==> src/rtl/fft_ctrl_param.sv <==
`default_nettype none
// ============================================================================
// Module   : fft_ctrl_param
// Purpose  : Address/control sequencer for an in-place radix-2 DIF FFT on two
//            parity-mapped SRAM banks. Macro FFTC_NATURAL_ORDER_EN selects
//            natural-order unload (bit-reversed read index).
// Revision : 1.0
// ============================================================================
module fft_ctrl_param #(
    parameter int LOG2N  = 6,
    parameter int BF_LAT = 2
) (
    input  logic             clk,
    input  logic             nrst,
    input  logic             start,
    input  logic             valid,
    output logic             busy,
    output logic             in_ready,
    output logic [3:0]       stage,
    output logic             we_b0,
    output logic             we_b1,
    output logic             re_b0,
    output logic             re_b1,
    output logic [LOG2N-2:0] waddr_b0,
    output logic [LOG2N-2:0] waddr_b1,
    output logic [LOG2N-2:0] raddr_b0,
    output logic [LOG2N-2:0] raddr_b1,
    output logic             swap0_en,
    output logic             swap1_en,
    output logic [LOG2N-2:0] tw_idx,
    output logic             bank_select,
    output logic             out_valid,
    output logic             frame_done
);

    localparam int N    = 1 << LOG2N;
    localparam int AW   = LOG2N - 1;
    localparam int HALF = N / 2;
    localparam int CW   = $clog2(N + BF_LAT) + 1;

    localparam logic [CW-1:0] C_LOAD_LAST = CW'(N - 1);
    localparam logic [CW-1:0] C_STG_LAST  = CW'(HALF + BF_LAT - 1);
    localparam logic [CW-1:0] C_UNL_LAST  = CW'(N);
    localparam logic [CW-1:0] C_HALF      = CW'(HALF);
    localparam logic [3:0]    C_LOG2N     = 4'(LOG2N);
    localparam logic [3:0]    C_UNL_STAGE = 4'(LOG2N + 1);

    typedef enum logic [1:0] {
        S_IDLE   = 2'd0,
        S_LOAD   = 2'd1,
        S_STAGE  = 2'd2,
        S_UNLOAD = 2'd3
    } state_t;

    state_t        state_q, state_d;
    logic [CW-1:0] cnt_q, cnt_d;
    logic [3:0]    stg_q, stg_d;

    // ---------------- FSM state register ----------------
    always_ff @(posedge clk or negedge nrst) begin
        if (!nrst) begin
            state_q <= S_IDLE;
            cnt_q   <= '0;
            stg_q   <= '0;
        end else if (valid) begin
            state_q <= state_d;
            cnt_q   <= cnt_d;
            stg_q   <= stg_d;
        end
    end

    // ---------------- FSM next state ----------------
    always_comb begin
        state_d = state_q;
        cnt_d   = cnt_q;
        stg_d   = stg_q;
        case (state_q)
            S_IDLE: begin
                if (start) begin
                    state_d = S_LOAD;
                    cnt_d   = '0;
                end
            end
            S_LOAD: begin
                if (cnt_q == C_LOAD_LAST) begin
                    state_d = S_STAGE;
                    cnt_d   = '0;
                    stg_d   = 4'd1;
                end else begin
                    cnt_d = cnt_q + 1'b1;
                end
            end
            S_STAGE: begin
                if (cnt_q == C_STG_LAST) begin
                    cnt_d = '0;
                    if (stg_q == C_LOG2N) begin
                        state_d = S_UNLOAD;
                        stg_d   = '0;
                    end else begin
                        stg_d = stg_q + 4'd1;
                    end
                end else begin
                    cnt_d = cnt_q + 1'b1;
                end
            end
            S_UNLOAD: begin
                if (cnt_q == C_UNL_LAST) begin
                    state_d = S_IDLE;
                    cnt_d   = '0;
                end else begin
                    cnt_d = cnt_q + 1'b1;
                end
            end
            default: state_d = S_IDLE;
        endcase
    end

    // ---------------- butterfly pair addressing ----------------
    // j = m with a zero inserted at bit (LOG2N-s); partner k = j | span.
    logic [3:0]       w_shamt;
    logic [LOG2N-1:0] w_span, w_lowmask, w_mx, w_j, w_k_ld, w_uidx;
    logic [AW-1:0]    w_khi, w_ra0, w_ra1, w_tw;
    logic             w_swap, w_rd, w_urd, w_upar, w_lpar;

    assign w_shamt   = C_LOG2N - stg_q;
    assign w_span    = LOG2N'(1) << w_shamt;
    assign w_lowmask = w_span - LOG2N'(1);
    assign w_mx      = {1'b0, cnt_q[AW-1:0]};
    assign w_j       = ((w_mx & ~w_lowmask) << 1) | (w_mx & w_lowmask);
    assign w_khi     = AW'((w_j | w_span) >> 1);
    assign w_swap    = ^w_j;
    assign w_ra0     = w_swap ? w_khi : w_j[LOG2N-1:1];
    assign w_ra1     = w_swap ? w_j[LOG2N-1:1] : w_khi;
    assign w_tw      = AW'((w_mx & w_lowmask) << (stg_q - 4'd1));
    assign w_rd      = (state_q == S_STAGE) && (cnt_q < C_HALF);

    assign w_k_ld    = cnt_q[LOG2N-1:0];
    assign w_lpar    = ^w_k_ld;
    assign w_urd     = (state_q == S_UNLOAD) && (cnt_q != C_UNL_LAST);
    assign w_upar    = ^w_uidx;

`ifdef FFTC_NATURAL_ORDER_EN
    for (genvar gi = 0; gi < LOG2N; gi++) begin : g_bitrev
        assign w_uidx[gi] = w_k_ld[LOG2N-1-gi];
    end
`else
    assign w_uidx = w_k_ld;
`endif

    // ---------------- read-to-write and unload pipelines ----------------
    logic          pv_q  [BF_LAT];
    logic          ps_q  [BF_LAT];
    logic [AW-1:0] pa0_q [BF_LAT];
    logic [AW-1:0] pa1_q [BF_LAT];
    logic [AW-1:0] tw1_q;
    logic          ov_q, ob_q, ol_q;

    always_ff @(posedge clk or negedge nrst) begin
        if (!nrst) begin
            for (int i = 0; i < BF_LAT; i++) begin
                pv_q[i]  <= 1'b0;
                ps_q[i]  <= 1'b0;
                pa0_q[i] <= '0;
                pa1_q[i] <= '0;
            end
            tw1_q <= '0;
            ov_q  <= 1'b0;
            ob_q  <= 1'b0;
            ol_q  <= 1'b0;
        end else if (valid) begin
            pv_q[0]  <= w_rd;
            ps_q[0]  <= w_swap;
            pa0_q[0] <= w_ra0;
            pa1_q[0] <= w_ra1;
            for (int i = 1; i < BF_LAT; i++) begin
                pv_q[i]  <= pv_q[i-1];
                ps_q[i]  <= ps_q[i-1];
                pa0_q[i] <= pa0_q[i-1];
                pa1_q[i] <= pa1_q[i-1];
            end
            tw1_q <= w_tw;
            ov_q  <= w_urd;
            ob_q  <= w_upar;
            ol_q  <= w_urd && (cnt_q == C_LOAD_LAST);
        end
    end

    // ---------------- outputs (all strobes/addresses gated by valid) ----------------
    always_comb begin
        busy        = (state_q != S_IDLE);
        stage       = 4'd0;
        in_ready    = 1'b0;
        we_b0       = 1'b0;
        we_b1       = 1'b0;
        re_b0       = 1'b0;
        re_b1       = 1'b0;
        waddr_b0    = '0;
        waddr_b1    = '0;
        raddr_b0    = '0;
        raddr_b1    = '0;
        swap0_en    = 1'b0;
        swap1_en    = 1'b0;
        tw_idx      = '0;
        bank_select = 1'b0;
        out_valid   = 1'b0;
        frame_done  = 1'b0;

        if (state_q == S_STAGE) begin
            stage = stg_q;
        end else if (state_q == S_UNLOAD) begin
            stage = C_UNL_STAGE;
        end

        if (valid) begin
            case (state_q)
                S_LOAD: begin
                    in_ready    = 1'b1;
                    we_b0       = ~w_lpar;
                    we_b1       = w_lpar;
                    waddr_b0    = w_k_ld[LOG2N-1:1];
                    waddr_b1    = w_k_ld[LOG2N-1:1];
                    bank_select = w_lpar;
                end
                S_STAGE: begin
                    if (w_rd) begin
                        re_b0    = 1'b1;
                        re_b1    = 1'b1;
                        raddr_b0 = w_ra0;
                        raddr_b1 = w_ra1;
                    end
                end
                S_UNLOAD: begin
                    if (w_urd) begin
                        re_b0    = ~w_upar;
                        re_b1    = w_upar;
                        raddr_b0 = w_uidx[LOG2N-1:1];
                        raddr_b1 = w_uidx[LOG2N-1:1];
                    end
                end
                default: ;
            endcase

            if (pv_q[BF_LAT-1]) begin
                we_b0    = 1'b1;
                we_b1    = 1'b1;
                waddr_b0 = pa0_q[BF_LAT-1];
                waddr_b1 = pa1_q[BF_LAT-1];
                swap1_en = ps_q[BF_LAT-1];
            end
            if (pv_q[0]) begin
                swap0_en = ps_q[0];
                tw_idx   = tw1_q;
            end
            if (ov_q) begin
                out_valid   = 1'b1;
                bank_select = ob_q;
                frame_done  = ol_q;
            end
        end
    end

endmodule
`default_nettype wire

==> config.mk <==
export PLATFORM = asap7
export DESIGN_NAME = fft_ctrl_param
export DESIGN_NICKNAME = d
export VERILOG_FILES = /design/src/rtl/fft_ctrl_param.sv
export SDC_FILE = /design/constraint.sdc
export NUM_CORES = 1
export LEC_CHECK = 0
export ABC_AREA = 1
export BUFFER_PORTS_ARGS = -buffer_cell BUFx2_ASAP7_75t_R
export CORE_ASPECT_RATIO = 1.1
export CORE_MARGIN = 2.5
export CORE_UTILIZATION = 25
export CORNER = TC
export CTS_BUF_LIST = BUFx8_ASAP7_75t_R
export DETAILED_ROUTE_END_ITERATION = 6
export PLACE_DENSITY_LB_ADDON = 0.08
export SLEW_MARGIN = 10
export SYNTH_ARGS = -nofsm -noshare
export SYNTH_HDL_FRONTEND = slang
export SYNTH_SLANG_ARGS = --single-unit
==> constraint.sdc <==
# times in ps, capacitances in fF
create_clock -name clk -period 950 [get_ports clk]
set_clock_uncertainty 20 [all_clocks]
set_input_delay 95 -clock clk [delete_from_list [all_inputs] [get_ports clk]]
set_output_delay 95 -clock clk [all_outputs]
set_load 1 [all_outputs]
==> asap7_excerpts/config.mk <==
# Some lines of asap7/config.mk
# The design's config.mk overrides what is set with ?=.
export DONT_USE_CELLS          = *x1p*_ASAP7* *xp*_ASAP7*
export DONT_USE_CELLS          += SDF* ICG*
export IO_PLACER_H             ?= M4
export IO_PLACER_V             ?= M5
export MIN_ROUTING_LAYER       ?= M2
export MIN_CLK_ROUTING_LAYER   ?= M4
export MAX_ROUTING_LAYER       ?= M7
==> asap7_excerpts/tech.lef <==
# Some lines of asap7/lef/asap7_tech_1x_201209.lef
LAYER M2
  TYPE ROUTING ;
  DIRECTION HORIZONTAL ;
  WIDTH 0.018 ;
  PITCH 0.045 0.036 ;
END M2
LAYER M3
  TYPE ROUTING ;
  DIRECTION VERTICAL ;
  PITCH 0.036 ;
  WIDTH 0.018 ;
END M3
LAYER M4
  TYPE ROUTING ;
  DIRECTION HORIZONTAL ;
  PITCH 0.048 ;
  WIDTH 0.024 ;
END M4
LAYER M5
  TYPE ROUTING ;
  DIRECTION VERTICAL ;
  PITCH 0.048 ;
  WIDTH 0.024 ;
END M5
LAYER M6
  TYPE ROUTING ;
  DIRECTION HORIZONTAL ;
  PITCH 0.064 ;
  WIDTH 0.032 ;
END M6
LAYER M7
  TYPE ROUTING ;
  DIRECTION VERTICAL ;
  PITCH 0.064 ;
  WIDTH 0.032 ;
  TYPE ROUTING ;
  DIRECTION VERTICAL ;
END M7
# Some lines of asap7/lef/asap7sc7p5t_28_R_1x_220121a.lef
SITE asap7sc7p5t
  CLASS CORE ;
  SIZE 0.054 BY 0.270 ;
END asap7sc7p5t
==> asap7_excerpts/setRC.tcl <==
# Some lines of asap7/setRC.tcl
# Resistance in kohm and capacitance in fF, per um of wire. Final timing uses extracted values instead.
set_layer_rc -layer M2 -resistance 4.62311E-02 -capacitance 1.84542E-01
set_layer_rc -layer M3 -resistance 3.63251E-02 -capacitance 1.53955E-01
set_layer_rc -layer M4 -resistance 2.03083E-02 -capacitance 1.89434E-01
set_layer_rc -layer M5 -resistance 1.93005E-02 -capacitance 1.71593E-01
set_layer_rc -layer M6 -resistance 1.18619E-02 -capacitance 1.76146E-01
set_layer_rc -layer M7 -resistance 1.25311E-02 -capacitance 1.47030E-01
set_wire_rc -signal -resistance 3.23151E-02 -capacitance 1.73323E-01
set_wire_rc -clock -resistance 5.13971E-02 -capacitance 1.44549E-01
==> asap7_excerpts/cells.lib <==
/* Excerpt of the cell library that the flow read, with its values unchanged. Cells: for some kinds
   of gate, the type with the most instances after synthesis (run 1). It also covers part of the
   worst setup path after layout (run 1). Some of that path's arcs have their delay table, in full.
   The other tables are samples, cut to their first index points. Units and nominal conditions, the
   same in each file, are given once. Other cells, attributes and tables are omitted. */
/* asap7/lib/NLDM/asap7sc7p5t_AO_RVT_TT_nldm_211120.lib.gz */
library (asap7sc7p5t_AO_RVT_TT_nldm_211120) {
  delay_model : table_lookup;
  capacitive_load_unit (1,ff);
  leakage_power_unit : "1pW";
  time_unit : "1ps";
  voltage_unit : "1V";
  nom_temperature : 25;
  nom_voltage : 0.7;
  operating_conditions (PVT_0P7V_25C) {
    process : 1;
    temperature : 25;
    voltage : 0.7;
  }
  lu_table_template (delay_template_7x7_x1) {
    variable_1 : input_net_transition;
    variable_2 : total_output_net_capacitance;
  }
  cell (AO21x1_ASAP7_75t_R) {
    area : 0.08748;
    leakage_power () {
      value : 121.333;
    }
    pin (Y) {
      direction : output;
      function : "(A1 * A2) + (B)";
    }
    pin (A1) {
      direction : input;
      capacitance : 0.556025;
    }
    pin (A2) {
      direction : input;
      capacitance : 0.57002;
    }
    pin (B) {
      direction : input;
      capacitance : 0.570737;
    }
  }
  cell (AOI21x1_ASAP7_75t_R) {
    area : 0.11664;
    pin (Y) {
      direction : output;
      function : "(!A1 * !B) + (!A2 * !B)";
      timing () {
        related_pin : "A2";
        timing_sense : negative_unate;
        timing_type : combinational;
        cell_rise (delay_template_7x7_x1) {
          index_1 ("5, 10, 20, 40, 80, 160, 320");
          index_2 ("0.36, 0.72, 1.44, 2.88, 5.76, 11.52, 23.04");
          values ( \
            "8.81627, 10.2534, 13.0825, 18.6841, 29.846, 52.1161, 96.6249", \
            "10.205, 11.6247, 14.4887, 20.0967, 31.2791, 53.5571, 98.0454", \
            "12.4691, 14.1163, 17.1697, 22.8172, 33.9947, 56.2696, 100.784", \
            "15.6743, 17.6764, 21.3561, 27.8388, 39.3208, 61.6117, 106.311", \
            "20.0445, 22.7222, 27.3163, 35.4464, 48.9634, 72.4076, 117.14", \
            "26.1347, 29.6034, 35.6474, 46.218, 63.007, 91.2883, 138.723", \
            "35.3782, 39.8761, 47.9934, 61.3944, 83.2175, 118.549, 175.997" \
          );
        }
      }
    }
    pin (A1) {
      direction : input;
      capacitance : 1.11252;
    }
    pin (A2) {
      direction : input;
      capacitance : 0.963289;
    }
    pin (B) {
      direction : input;
      capacitance : 1.13437;
    }
  }
}
/* asap7/lib/NLDM/asap7sc7p5t_INVBUF_RVT_TT_nldm_220122.lib.gz */
library (asap7sc7p5t_INVBUF_RVT_TT_nldm_211120) {
  cell (INVx1_ASAP7_75t_R) {
    area : 0.04374;
    leakage_power () {
      value : 51.1588;
    }
    pin (Y) {
      direction : output;
      function : "!A";
    }
    pin (A) {
      direction : input;
      capacitance : 0.619928;
    }
  }
}
/* asap7/lib/NLDM/asap7sc7p5t_OA_RVT_TT_nldm_211120.lib.gz */
library (asap7sc7p5t_OA_RVT_TT_nldm_211120) {
  lu_table_template (delay_template_7x7_x1) {
    variable_1 : input_net_transition;
    variable_2 : total_output_net_capacitance;
  }
  cell (OAI21x1_ASAP7_75t_R) {
    area : 0.11664;
    pin (Y) {
      direction : output;
      function : "(!A1 * !A2) + (!B)";
      timing () {
        related_pin : "A2";
        timing_sense : negative_unate;
        timing_type : combinational;
        cell_fall (delay_template_7x7_x1) {
          index_1 ("5, 10, 20, 40, 80, 160, 320");
          index_2 ("0.72, 1.44, 2.88, 5.76, 11.52, 23.04, 46.08");
          values ( \
            "7.93771, 10.0274, 14.1564, 22.3488, 38.6922, 71.3622, 136.674", \
            "9.15038, 11.2579, 15.4091, 23.6117, 39.9646, 72.624, 137.934", \
            "11.1191, 13.4981, 17.8524, 26.0543, 42.4635, 75.1129, 140.378", \
            "14.0621, 16.9359, 21.9755, 30.9006, 47.2554, 79.7916, 145.194", \
            "17.9028, 21.7487, 28.0838, 38.6772, 56.7831, 89.4328, 155.082", \
            "22.6691, 27.8013, 36.4449, 50.1675, 72.1214, 108.749, 174.267", \
            "28.2211, 35.3071, 47.0391, 65.5644, 94.2023, 138.655, 212.516" \
          );
        }
      }
    }
    pin (A1) {
      direction : input;
      capacitance : 1.1124;
    }
    pin (A2) {
      direction : input;
      capacitance : 0.952497;
    }
    pin (B) {
      direction : input;
      capacitance : 1.25069;
    }
  }
}
/* asap7/lib/NLDM/asap7sc7p5t_SEQ_RVT_TT_nldm_220123.lib */
library (asap7sc7p5t_SEQ_RVT_TT_nldm_220123) {
  power_lut_template (passive_power_template_7x1) {
    variable_1 : input_transition_time;
  }
  cell (DFFASRHQNx1_ASAP7_75t_R) {
    area : 0.37908;
    leakage_power () {
      value : 288.555;
    }
    pin (QN) {
      direction : output;
      function : "IQN";
    }
    pin (CLK) {
      direction : input;
      capacitance : 0.462899;
      internal_power () {
        when : "(!D * !RESETN * !SETN * !QN)";
        rise_power (passive_power_template_7x1) {
          index_1 ("5, 10");
          values ( \
            "0.267014, 0.264108" \
          );
        }
      }
    }
    pin (D) {
      direction : input;
      capacitance : 0.561679;
    }
    pin (RESETN) {
      direction : input;
      capacitance : 0.73979;
    }
    pin (SETN) {
      direction : input;
      capacitance : 1.07945;
    }
    ff (IQN,IQNN) {
      clear : "!SETN";
      clocked_on : "CLK";
      next_state : "!D";
      preset : "!RESETN";
    }
  }
}
/* asap7/lib/NLDM/asap7sc7p5t_SIMPLE_RVT_TT_nldm_211120.lib.gz */
library (asap7sc7p5t_SIMPLE_RVT_TT_nldm_211120) {
  cell (NOR2x1_ASAP7_75t_R) {
    area : 0.08748;
    leakage_power () {
      value : 82.0628;
    }
    pin (Y) {
      direction : output;
      function : "(!A * !B)";
    }
    pin (A) {
      direction : input;
      capacitance : 1.00136;
    }
    pin (B) {
      direction : input;
      capacitance : 1.01718;
    }
  }
}
Word-level counts from Yosys, hierarchy flattened
Cells that the tools add are included. W data, S select, Z words.

Word-level logic and storage cells: 111. Register bits after elaboration: 46. Output and inout bits: 40. Input port bits: 4.

Eq/ne operators: 13. Order comparisons: 1. Shifts and indexed selects: 2. Reductions and logical operators: 11. Multiplexer cells: 58. Bitwise gates (word level): 6. Add/subtract/negate cells: 5.

Operators with widths (count): $mux W5 (14); $mux W8 (4); $pmux W8 S4 (1); $mux W1 (23); $pmux W5 S2 (2); $eq A8 B6 Y1 const B (2); $mux W4 (4); $or A6 B6 Y6 (2); $reduce_xor A6 Y1 (2); $mux W2 (5); $ne A2 B2 Y1 const B (5); $add A8 B1 Y8 const B (1); $eq A8 B7 Y1 const B (1); $lt A8 B6 Y1 const B (1); $ne A8 B7 Y1 const B (1); $pmux W2 S4 (1); $pmux W4 S2 (1); $and A5 B6 Y6 (1); $reduce_and A6 Y1 (1); $shl A1 B4 Y6 const A (1); $shl A6 B4 Y5 (1); $sub A6 B1 Y6 const B (1); $and A5 B5 Y5 (1); $not A5 Y5 (1); other kinds (14) (19).

Depth between registers and ports, before layout
Gate-level depths: netlist (run 1).

Word-level depth: 11. Mapped depth: 11. Mapped depth without buffers: 10.

Least setup slack after synthesis (run 1)
Ideal clock, no wire load.

Kind: register to output. Start point: register stg_q[1]. End point: output raddr_b1[1]. Buffers on the path: 0. Data arrival time: 303.1 ps. Cell stages (with the launch flop): 10. Data required time: 835.0 ps. Path slack: 531.9 ps. Path through: DFFASRHQNx1 XOR2x2 AOI21x1 XOR2x2 INVx4 NAND2x1 AOI21x1 NOR2x2 AOI21x1 OAI21x1.

Longest elaborated chain between the ends: 11. Elaborated cells on any way between the ends: 13. Those cells by class: 2 x add/sub; 1 x shift; 4 x mux; 5 x bitwise; 1 x reduce/logical.

Ends and longest elaborated chain: from (decl) (line 57) `logic [3:0] stg_q, stg_d;`; from (signal assigned) (line 68) `stg_q <= stg_d;`; $sub A3 B4 Y4 * (line 125) `assign w_shamt = C_LOG2N - stg_q;`; $shl A1 B4 Y6 * (line 126) `assign w_span = LOG2N'(1) << w_shamt;`; $sub A6 B1 Y6 (line 127) `assign w_lowmask = w_span - LOG2N'(1);`; $not A5 Y5 (line 129) `assign w_j = ((w_mx & ~w_lowmask) << 1) | (w_mx & w_lowmask);`; $and A5 B5 Y5 (line 129); $or A6 B6 Y6 (line 129); $reduce_xor A6 Y1 / $or A6 B6 Y6 (equally long branches) (line 131, 130); $mux W5 * (line 133) `assign w_ra1 = w_swap ? w_j[LOG2N-1:1] : w_khi;`; $mux W5 * (line 225) `if (w_rd) begin`; $pmux W5 S2 * (line 215) `case (state_q)`; $mux W5 * (line 214) `if (valid) begin`; to (decl) (line 27) `output logic [LOG2N-2:0] raddr_b1,`.

Mark *: on every way between the ends. The rest lies on a longest branch, timed or not.

Worst setup path in the final report (run 1)
Start point: register stg_q[0]. End point: output raddr_b0[1].

Longest elaborated chain between the ends: 11. Elaborated cells on any way between the ends: 13. Those cells by class: 2 x add/sub; 1 x shift; 4 x mux; 5 x bitwise; 1 x reduce/logical.

Ends and longest elaborated chain: $sub A3 B4 Y4 * (line 125); $shl A1 B4 Y6 * (line 126); $sub A6 B1 Y6 (line 127); $not A5 Y5 (line 129); $and A5 B5 Y5 (line 129); $or A6 B6 Y6 (line 129); $reduce_xor A6 Y1 / $or A6 B6 Y6 (equally long branches) (line 131, 130); $mux W5 * (line 132) `assign w_ra0 = w_swap ? w_khi : w_j[LOG2N-1:1];`; $mux W5 * (line 225); $pmux W5 S2 * (line 215); $mux W5 * (line 214); to (decl) (line 26) `output logic [LOG2N-2:0] raddr_b0,`.

Marked as above.

Cells and area after synthesis (run 1), for the excerpt's cell types
Instances and area: INVx1 (count 52, total area 2.274 µm²); NOR2x1 (count 50, total area 4.374 µm²); DFFASRHQNx1 (count 46, total area 17.438 µm²); AO21x1 (count 41, total area 3.587 µm²); AOI21x1 (count 28, total area 3.266 µm²); OAI21x1 (count 19, total area 2.216 µm²); other types (28) (count 150, total area 15.455 µm²); total (count 386, total area 48.610 µm²).

Worst setup path after layout (run 1), arc by arc
Loads are pin plus wire capacitance. Wire resistance can move a delay away from a plain table lookup.

Kind: register to output. Launch clock arrival: 49.3 ps.

Arc by arc: DFFASRHQNx1 (pins CLK->QN, edges rise->rise, input wire delay 0.0 ps, input transition 16.5 ps, load 10.35 fF, cell delay 102.0 ps, arrival at the output 151.3 ps); NOR2x2 (pins A->Y, edges rise->fall, input wire delay 0.5 ps, input transition 106.0 ps, load 7.05 fF, cell delay 45.1 ps, arrival at the output 196.9 ps); NAND2x1 (pins A->Y, edges fall->rise, input wire delay 0.8 ps, input transition 50.3 ps, load 1.99 fF, cell delay 30.6 ps, arrival at the output 228.3 ps); AOI21x1 (pins A1->Y, edges rise->fall, input wire delay 0.1 ps, input transition 32.8 ps, load 3.96 fF, cell delay 26.1 ps, arrival at the output 254.5 ps); XOR2x2 (pins A->Y, edges fall->rise, input wire delay 0.4 ps, input transition 43.1 ps, load 4.51 fF, cell delay 50.1 ps, arrival at the output 305.0 ps); NOR2x1 (pins B->Y, edges rise->fall, input wire delay 0.4 ps, input transition 27.9 ps, load 1.21 fF, cell delay 15.5 ps, arrival at the output 320.9 ps); OAI21x1 (pins A1->Y, edges fall->rise, input wire delay 0.1 ps, input transition 19.7 ps, load 2.12 fF, cell delay 20.6 ps, arrival at the output 341.6 ps); NAND2x2 (pins B->Y, edges rise->fall, input wire delay 0.2 ps, input transition 27.2 ps, load 6.63 fF, cell delay 20.9 ps, arrival at the output 362.7 ps); AOI21x1 (pins A2->Y, edges fall->rise, input wire delay 0.5 ps, input transition 28.0 ps, load 2.60 fF, cell delay 23.5 ps, arrival at the output 386.8 ps); OAI21x1 (pins A2->Y, edges rise->fall, input wire delay 0.3 ps, input transition 36.6 ps, load 0.75 fF, cell delay 13.7 ps, arrival at the output 400.7 ps); BUFx2 (pins A->Y, edges fall->fall, input wire delay 0.1 ps, input transition 23.5 ps, load 1.42 fF, cell delay 24.8 ps, arrival at the output 425.6 ps).

Data arrival time: 425.8 ps. Data required time: 835.0 ps. Path slack: 409.2 ps.

==> results of run 1 <==
-- metrics by stage --
stage                     cell area [um^2]  power (W)  util [%]  setup WS [ps]  cells
final                                 56.2   0.000407      29.7            409    570
after global routing                  56.2   0.000429      29.7            388    570
after CTS                             56.2   0.000413      29.7            404    570
after detailed placement              55.1   0.000373      29.1            462    562
after global placement                55.1   0.000373      29.1            464    562
after floorplan                       50.6   0.000332         -            532    431
-- worst paths after layout --
check / endpoint / depth (start not counted) / slack (ps) / start
setup / recovery: raddr_b0[1] / 10 / 409 / stg_q[0]
setup reg to reg: pa0_q[6] / 10 / 558 / stg_q[0]
hold / removal: tw1_q[1] / 1 / 37 / tw1_q[1]
min in group asynchronous: pa1_q[0] / 1 / 64 / nrst
max in group asynchronous: cnt_q[1] / 1 / 799 / nrst
hold reg to reg: tw1_q[1] / 1 / 37 / tw1_q[1]
-- worst max-delay path: cells and delay by family, from the launching register on --
family | cells | cell delay [ps]
AOI/OAI and AO/OA | 4 | 84
DFF | 1 | 102
and+or+nand+nor | 4 | 112
xor gates and xnor gates | 1 | 50
buffers and inverters | 1 | 25
-- cells in the final DEF (no fill, tap or decap), types with 5 or more instances in the layout --
cell type,n
NOR2x1,50
AO32x1,14
OA21x2,7
AOI21x1,28
DFFASRHQNx1,46
OR3x1,6
OAI21x1,19
XOR2x2,11
TIEHIx1,46
AND3x1,21
BUFx2,43
AO21x1,41
INVx1,54
NAND2x1,30
BUFx8,5
AND2x2,12
-- final cells by class --
cell class / instances / area [um^2]
tie cells: 46 / 2.01
repair buffers: 44 / 3.22
inverters: 58 / 2.68
multi-input cells: 262 / 26.7
clock buffers: 5 / 0.875
well taps: 106 / 3.09
fillers: 949 / 133
clock inverters: 3 / 0.160
flip-flops and latches: 46 / 17.4
-- kinds of logic (layout without fill, tap and decap cells) --
group                  count (synthesis)  after routing  synth area share [%]
flip-flops                            46             46                  35.9
buffers and inverters                 77            110                  9.12
AO/OA/AOI/OAI                        116            116                  25.5
other                                  1             46                0.0900
XOR/XNOR                              13             13                  4.29
AND/OR/NAND/NOR                      133            133                  25.2
-- power by group through the flow --
| stage | clock network [W] | logic, W | registers (W) |
|---|---|---|---|
| after floorplan | 0 | 0.000236 | 0.0000966 |
| after global placement | 0 | 0.000264 | 0.000109 |
| after detailed placement | 0 | 0.000264 | 0.000109 |
| after CTS | 0.0000399 | 0.000265 | 0.000108 |
| after global routing | 0.0000417 | 0.000278 | 0.000110 |
| final | 0.0000386 | 0.000260 | 0.000107 |
-- per-layer routing --
layer | vias up | GRT usage (%)
M7 | - | 0
M6 | 0 | 0
M5 | 0 | 1.08
M4 | 28 | 1.54
M3 | 102 | 8.64
M2 | 2032 | 9.31
M1 | 1373 | -
-- flip-flops by register name (all words and copies together) (netlist names) --
signal / flops
cnt_q: 8
ob_q: 1
ol_q: 1
ov_q: 1
pa0_q: 10
pa1_q: 10
ps_q: 2
pv_q: 2
state_q: 2
stg_q: 4
tw1_q: 5
==> results.yml, run 1 <==
synthesis:
  synth_area_um2: 48.6
  ys_async_sr_fraction_pct: 100
  ys_ff_latch: 46
  syn_inst: 386
  synth_ff_type: "DFFASRHQNx1"
  synth_cell_type_count: 34
  yosys.area.top_type_share_pct: 35.9
  synth_area_leader_cell: "DFFASRHQNx1"
  yosysSeqAreaShare_pct: 35.9
  yosysMostFrequentCell: "INVx1"
  synth_common_cells: "INVx1, NOR2x1, DFFASRHQNx1, AO21x1, NAND2x1"
  yosys_warnings: 1
  syn_area_per_cell_um2: 0.126
  post_synth_main_area_contributors: "DFFASRHQNx1, NOR2x1, AO21x1"
outcome:
  status: "completed"
floorplanning:
  rows: 53
  die_w_um: 18.3
  dieArea_um2: 359
  ioPinCount: 44
  die_h_um: 19.6
  core-area_um2: 189
  initial_core_util_pct: 25.7
placed_design:
  io_buffer_count: 43
  gp_congestion: 0.538
  dpl.hpwl_um: 972
detailed_routing:
  wl_per_cell_um: 2.18
  m3_length_um: 615
  wl_m4_um: 71
  drt_wl_total_um: 1240
  route.detailed.drc: 0
  firstDrtPassIters: 3
  drtAntennaViolNets: 0
  top_layer: "M5"
  num_vias: 3535
  drtIter0Drc: 69
  wl_m2_um: 521
  viasPerCell: 6.20
pwr:
  combPwrFrac_pct: 64.1
  seqPwrFrac_pct: 26.4
  p_int_w: 0.000206
  power.density_nw_per_um2: 7240
  switching_share_pct: 49.2
  clkPwrFrac_pct: 9.5
  switchingPower_w: 0.000200
  leakage_nw: 38.8
  peakVddDrop_mv: 1.01
grt:
  grt_pass1_vias: 3281
  grt_start_max_net_pins: 63
  gr-total-overflow: 0
  track_usage_pct: 4.25
  grt_pass1_wl_um: 1920
final_layout:
  syn2layout_area_growth_pct: 15.6
  num_antenna_cells: 0
  nNetsFinal: 467
  drive_gt1_share_pct: 21.3
clock_network:
  cts.sinks: 46
  hold_buffers: 0
  ctsHtreeMaxLevel: 2
  clk_latency_ps: 51
  cts_buffer_depth: 2
  cts_tree: "done"
  root_buffer: "BUFx8"
  cts_inserted_buffers: 5
  post-cts-setup-buffer-count: 0
  clk_pin_slew_ps: 17
  post_cts_resized: 0
worst_setup_path:
  worstPathCellList: "NOR2x2, NAND2x1, AOI21x1, XOR2x2, NOR2x1, OAI21x1, NAND2x2, AOI21x1, OAI21x1, BUFx2"
  end_kind: "output port"
  cp.required_ps: 835
  start_kind: "flip-flop"
  worstPathMaxFanout: 9
  cp_slowest_cell: "DFFASRHQNx1"
  cp_slowest_stage_delay_ps: 102
  crit_arrival_ps: 426
  critPathKind: "reg -> out"
sta:
  rsz0062_at_grt: "no"
  fmax_ghz: 1.85
  hold_violations: 0
  finalSetupViolations: 0
  slew_headroom_pct: 29.9
  fin_crit_sh_pct: 56.9
  slew_violations: 0
  holdWs_ps: 36.9
  tightest_slew_ps: 224
  min_period_ps: 541
  finalSetupTns_ps: 0
flow_run:
  cap_violations: 0
worst_hold_path:
  hp-class: "reg -> reg"
(Power assumes the default switching activity.)
==> run 2, diff against run 1 <==
clock period = 490 ps   (was 950 ps; I/O delays follow)
==> run 2 against run 1 <==
Via count shrank 1.4%. Clock-buffer cell count did not move. Worst setup slack lost 390 ps. Global-route usage is essentially flat. Sequential share of layout area shrank 0.37 points. Core utilization grew 0.35 points. Power is 97% higher. Critical endpoint unchanged.
==> results.yml, run 2 (synthesis gave the netlist of run 1 again) <==
placed_design:
  dpl_cell_area_um2: 55.5
  numPlacedInstances: 566
  dpl.hpwl_um: 971
  gp_congestion: 0.541
  io_buffer_count: 43
grt:
  grt_start_max_net_pins: 63
  track_usage_pct: 4.28
  grt_pass1_wl_um: 1920
  gr-total-overflow: 0
  grt_pass1_vias: 3211
clock_network:
  ctsHtreeMaxLevel: 2
  post_cts_resized: 0
  hold_buffers: 0
  clk_latency_ps: 50
  cts_tree: "done"
  cts.sinks: 46
  clk_pin_slew_ps: 18
  cts_buffer_depth: 2
  root_buffer: "BUFx8"
  cts_inserted_buffers: 5
final_layout:
  n_fill_cell: 957
  nNetsFinal: 474
  stdcell_area_um2: 56.8
  num_antenna_cells: 0
  reg_top3: "pa0_q x10, pa1_q x10, cnt_q x8"
  fin_util_pct: 30.0
  syn2layout_area_growth_pct: 16.9
  layout_common_cells: "INVx1, NOR2x1, DFFASRHQNx1, TIEHIx1, BUFx2"
  multi_input_area_um2: 26.7
  mostFrequentLayoutCell: "INVx1"
  drive_gt1_share_pct: 22.5
  instances_no_fill: 577
  seq_area_um2: 17.4
detailed_routing:
  wl_per_cell_um: 2.20
  route.detailed.drc: 0
  drt_wl_total_um: 1270
  firstDrtPassIters: 4
  drtIter0Drc: 49
  num_vias: 3485
  drtAntennaViolNets: 0
  viasPerCell: 6.04
floorplanning:
  die_h_um: 19.6
  die_w_um: 18.3
  dieArea_um2: 359
  core-area_um2: 189
  initial_core_util_pct: 25.7
  ioPinCount: 44
  rows: 53
outcome:
  status: "completed"
sta:
  slew_headroom_pct: 27.9
  slew_violations: 0
  min_period_ps: 466
  hold_violations: 0
  finalSetupViolations: 0
  fin_crit_sh_pct: 95.1
  holdWs_ps: 11.7
  tightest_slew_ps: 231
  rsz0062_at_grt: "no"
  fmax_ghz: 2.14
  finalSetupTns_ps: 0
worst_setup_path:
  critical_path_buf_inv_count: 2
  cp.required_ps: 421
  crit_arrival_ps: 397
  cp_slowest_stage_delay_ps: 82
  worstPathMaxFanout: 6
  crit_family: "XOR/XNOR gates"
  end_kind: "output port"
  cp_slowest_cell: "DFFASRHQNx1"
  start_kind: "flip-flop"
  critPathKind: "reg -> out"
  worstPathCellList: "XOR2x2, AOI21x1, XOR2x2, INVx4, NOR2x1, OAI21x1, NAND2x2, AOI21x1, OAI21x1, BUFx2"
  r2r_setup_slack_ps: 126
worst_hold_path:
  hp-class: "in -> async"
pwr:
  power.density_nw_per_um2: 14100
  peakVddDrop_mv: 2.67
  leakage_nw: 40.0
flow_run:
  cap_violations: 0
[run 2: cell types whose count changed in the layout (fill, tap and decap cells not counted)]
cell	change
BUFx3	+6
BUFx6f	+1
[run 2: what timing repair did]
action                     CTS  global route
pin swaps                    0             0
setup buffers                2             1
setup endpoints to repair   10            10
[run 2: routing by layer]
metal  wire length, um  global-route usage, %  up-vias  share of wire, %
M1                   -                      -     1387                 -
M4                  68                   1.50       30               5.4
M6                   0                      0        0                 0
M7                   0                      0        -                 0
M2                 542                   9.53     1967                43
M5                  37                   1.12        2               2.9
M3                 619                   8.60       99                49
[run 2: worst paths after layout]
kind	startpoint	to	cells past startpoint
max in group asynchronous	nrst	cnt_q[1]	1
worst max-delay path	stg_q[1]	raddr_b0[1]	10
worst min-delay path	nrst	pa1_q[1]	1
min in group clk	valid	tw1_q[1]	2
worst min register to register	tw1_q[1]	tw1_q[1]	1
worst max register to register	stg_q[1]	pa0_q[6]	9
[run 2: worst register-to-register path: stages (launching register included)]
cell and delay, ps:
DFFASRHQNx1 82, XOR2x2 57, AOI21x1 22, XOR2x2 55, INVx4 15, NOR2x1 14, OAI21x1 15, NAND2x2 26
AOI21x1 20, AOI21x1 16
[run 2: cell type report]
type	instances	area share (%)
inverter	58	4.72
timing repair buffer	51	6.85
tie	46	3.54
multi-input combinational	262	47.0
tap	106	5.44
sequential	46	30.7
clock buffer	5	1.54
clock inverter	3	0.282
[run 2: report_power, final]
group	total (W)	internal, W	leakage (nW)	switching (W)
clock network	0.0000760	0.0000365	1.32	0.0000395
registers	0.000194	0.000159	7.52	0.0000344
logic	0.000531	0.000214	31.1	0.000318
total	0.000801	0.000409	40.0	0.000391
[run 2: stage by stage]
stage	setup WS [ps]	power [W]
floorplan	118	0.000644
global placement	49.8	0.000729
detailed placement	47.6	0.000729
CTS	6.43	0.000812
global route	4.48	0.000845
finish	23.8	0.000801
==> run 3, diff against run 2 <==
BUFFER_PORTS_ARGS = -buffer_cell BUFx4_ASAP7_75t_R   (was -buffer_cell BUFx2_ASAP7_75t_R)
==> run 3 against run 2 <==
Clock-buffer cell count is the same. Hold slack lost 0.88 ps. Non-clock buffer count grew 6. Worst setup slack lost 3.4 ps. Sequential share of layout area shrank 0.92 points. Core utilization grew 0.93 points. Via count grew 1.2%. First-iteration DRC count grew 100%. Global-route usage is essentially flat. Largest cell class unchanged.
==> results.yml, run 3 (synthesis gave the netlist of run 1 again) <==
outcome:
  status: "completed"
detailed_routing:
  wl_per_cell_um: 2.16
  firstDrtPassIters: 3
  viasPerCell: 6.05
  drtIter0Drc: 99
  num_vias: 3526
  drtAntennaViolNets: 0
  route.detailed.drc: 0
  drt_wl_total_um: 1260
worst_setup_path:
  cp_slowest_cell: "DFFASRHQNx1"
  end_kind: "output port"
  start_kind: "flip-flop"
  r2r_end: "pa0_q[9]"
  worstPathMaxFanout: 8
  critPathLaunch: "stg_q[2]"
  rr_worst_depth: 9
  critical_path_buf_inv_count: 1
  path_depth: 10
  cp.required_ps: 421
  cp_slowest_stage_delay_ps: 84
  crit_family: "simple AND/OR/NAND/NOR gates"
  r2r_setup_slack_ps: 130
  crit-reg2reg-launch: "stg_q[1]"
  worstPathCellList: "NOR2x2, NAND2x2, NAND2x2, OAI21x1, XNOR2x2, AOI21x1, NOR2x2, AOI21x1, OAI21x1, BUFx4"
  critPathKind: "reg -> out"
  crit_arrival_ps: 401
sta:
  finalSetupViolations: 0
  hold_violations: 0
  fin_crit_sh_pct: 95.8
  fmax_ghz: 2.13
  tightest_slew_ps: 184
  finalSetupTns_ps: 0
  rsz0062_at_grt: "no"
  slew_headroom_pct: 42.4
  setup_ws_ps: 20.4
  min_period_ps: 470
  slew_violations: 0
flow_run:
  cap_violations: 0
floorplanning:
  core-area_um2: 189
  die_w_um: 18.3
  dieArea_um2: 359
  initial_core_util_pct: 25.7
  die_h_um: 19.6
  ioPinCount: 44
  rows: 53
pwr:
  power.density_nw_per_um2: 14100
  clkPwrFrac_pct: 9.1
  p_int_w: 0.000432
  seqPwrFrac_pct: 23.5
  combPwrFrac_pct: 67.4
  switchingPower_w: 0.000394
  leakage_nw: 44.2
  peakVddDrop_mv: 2.35
  switching_share_pct: 47.7
placed_design:
  io_buffer_count: 43
  dpl.hpwl_um: 973
  numPlacedInstances: 567
  preCtsSetupSlack_ps: 57.3
  gp_congestion: 0.533
clock_network:
  cts.sinks: 46
  cts_inserted_buffers: 5
  clk_pin_slew_ps: 18
  clk_latency_ps: 50
  ctsHtreeMaxLevel: 2
  cts_buffer_depth: 2
  cts_tree: "done"
  root_buffer: "BUFx8"
  post_cts_resized: 0
grt:
  grt_pass1_vias: 3379
  grt_start_max_net_pins: 56
  track_usage_pct: 4.33
  gr-total-overflow: 0
  grt_pass1_wl_um: 1970
final_layout:
  multi_input_area_um2: 26.7
  mostFrequentLayoutCell: "INVx1"
  instances_no_fill: 583
  fin_util_pct: 31.0
  num_antenna_cells: 0
  nNetsFinal: 480
  n_fill_cell: 949
  layout_common_cells: "INVx1, NOR2x1, DFFASRHQNx1, TIEHIx1, BUFx4"
  syn2layout_area_growth_pct: 20.6
  seq_area_um2: 17.4
  drive_gt1_share_pct: 23.5
  reg_top3: "pa0_q x10, pa1_q x10, cnt_q x8"
worst_hold_path:
  hp-class: "in -> async"
[run 3: cell count changes in the layout (fill, tap and decap cells not counted), sizes merged]
| cell | previous run | this run |
|---|---|---|
| BUF | 56 | 62 |
[run 3: final cells by class]
cell class | count | area share [%]
multi-input cells | 262 | 45.5
flip-flops and latches | 46 | 29.8
repair buffers | 57 | 9.65
well taps | 106 | 5.27
inverters | 58 | 4.58
tie cells | 46 | 3.43
clock buffers | 5 | 1.49
clock inverters | 3 | 0.274
[run 3: worst max-delay path by stage]
stage | to
after detailed placement | raddr_b0[4]
after CTS | raddr_b0[2]
after global placement | raddr_b0[2]
after global routing | raddr_b1[2]
final | raddr_b1[1]
after floorplan | raddr_b1[1]
[run 3: per-layer routing]
layer | global-route usage [%] | up-vias | wire length (um)
M4 | 1.43 | 26 | 59
M6 | 0 | 0 | 0
M3 | 8.73 | 95 | 618
M5 | 1.09 | 0 | 34
M7 | 0 | - | 0
M1 | - | 1399 | -
M2 | 9.71 | 2006 | 550
[run 3: what timing repair did]
item	in CTS	in global routing
setup buffers	2	5
hold endpoints to repair	1	0
endpoints found under the setup margin	2	10
hold buffers	1	0
pin swaps	0	1
[run 3: stage by stage]
step / total power (W) / area, um^2 / hold WS [ps]
2_1_floorplan: 0.000644 / 50.6 / 7.84
3_3_place_gp: 0.000747 / 56.8 / 37.4
3_5_place_dp: 0.000748 / 56.8 / 37.6
4_1_cts: 0.000831 / 58.2 / 14.4
5_1_grt: 0.000869 / 58.6 / 11.8
6_report: 0.000826 / 58.6 / 10.8
[run 3: power groups by stage]
stage | clock network [W] | registers (W) | logic (W)
finish | 0.0000750 | 0.000194 | 0.000557
global route | 0.0000816 | 0.000197 | 0.000591
CTS | 0.0000782 | 0.000195 | 0.000558
detailed placement | 0 | 0.000200 | 0.000548
global placement | 0 | 0.000200 | 0.000547
floorplan | 0 | 0.000187 | 0.000457
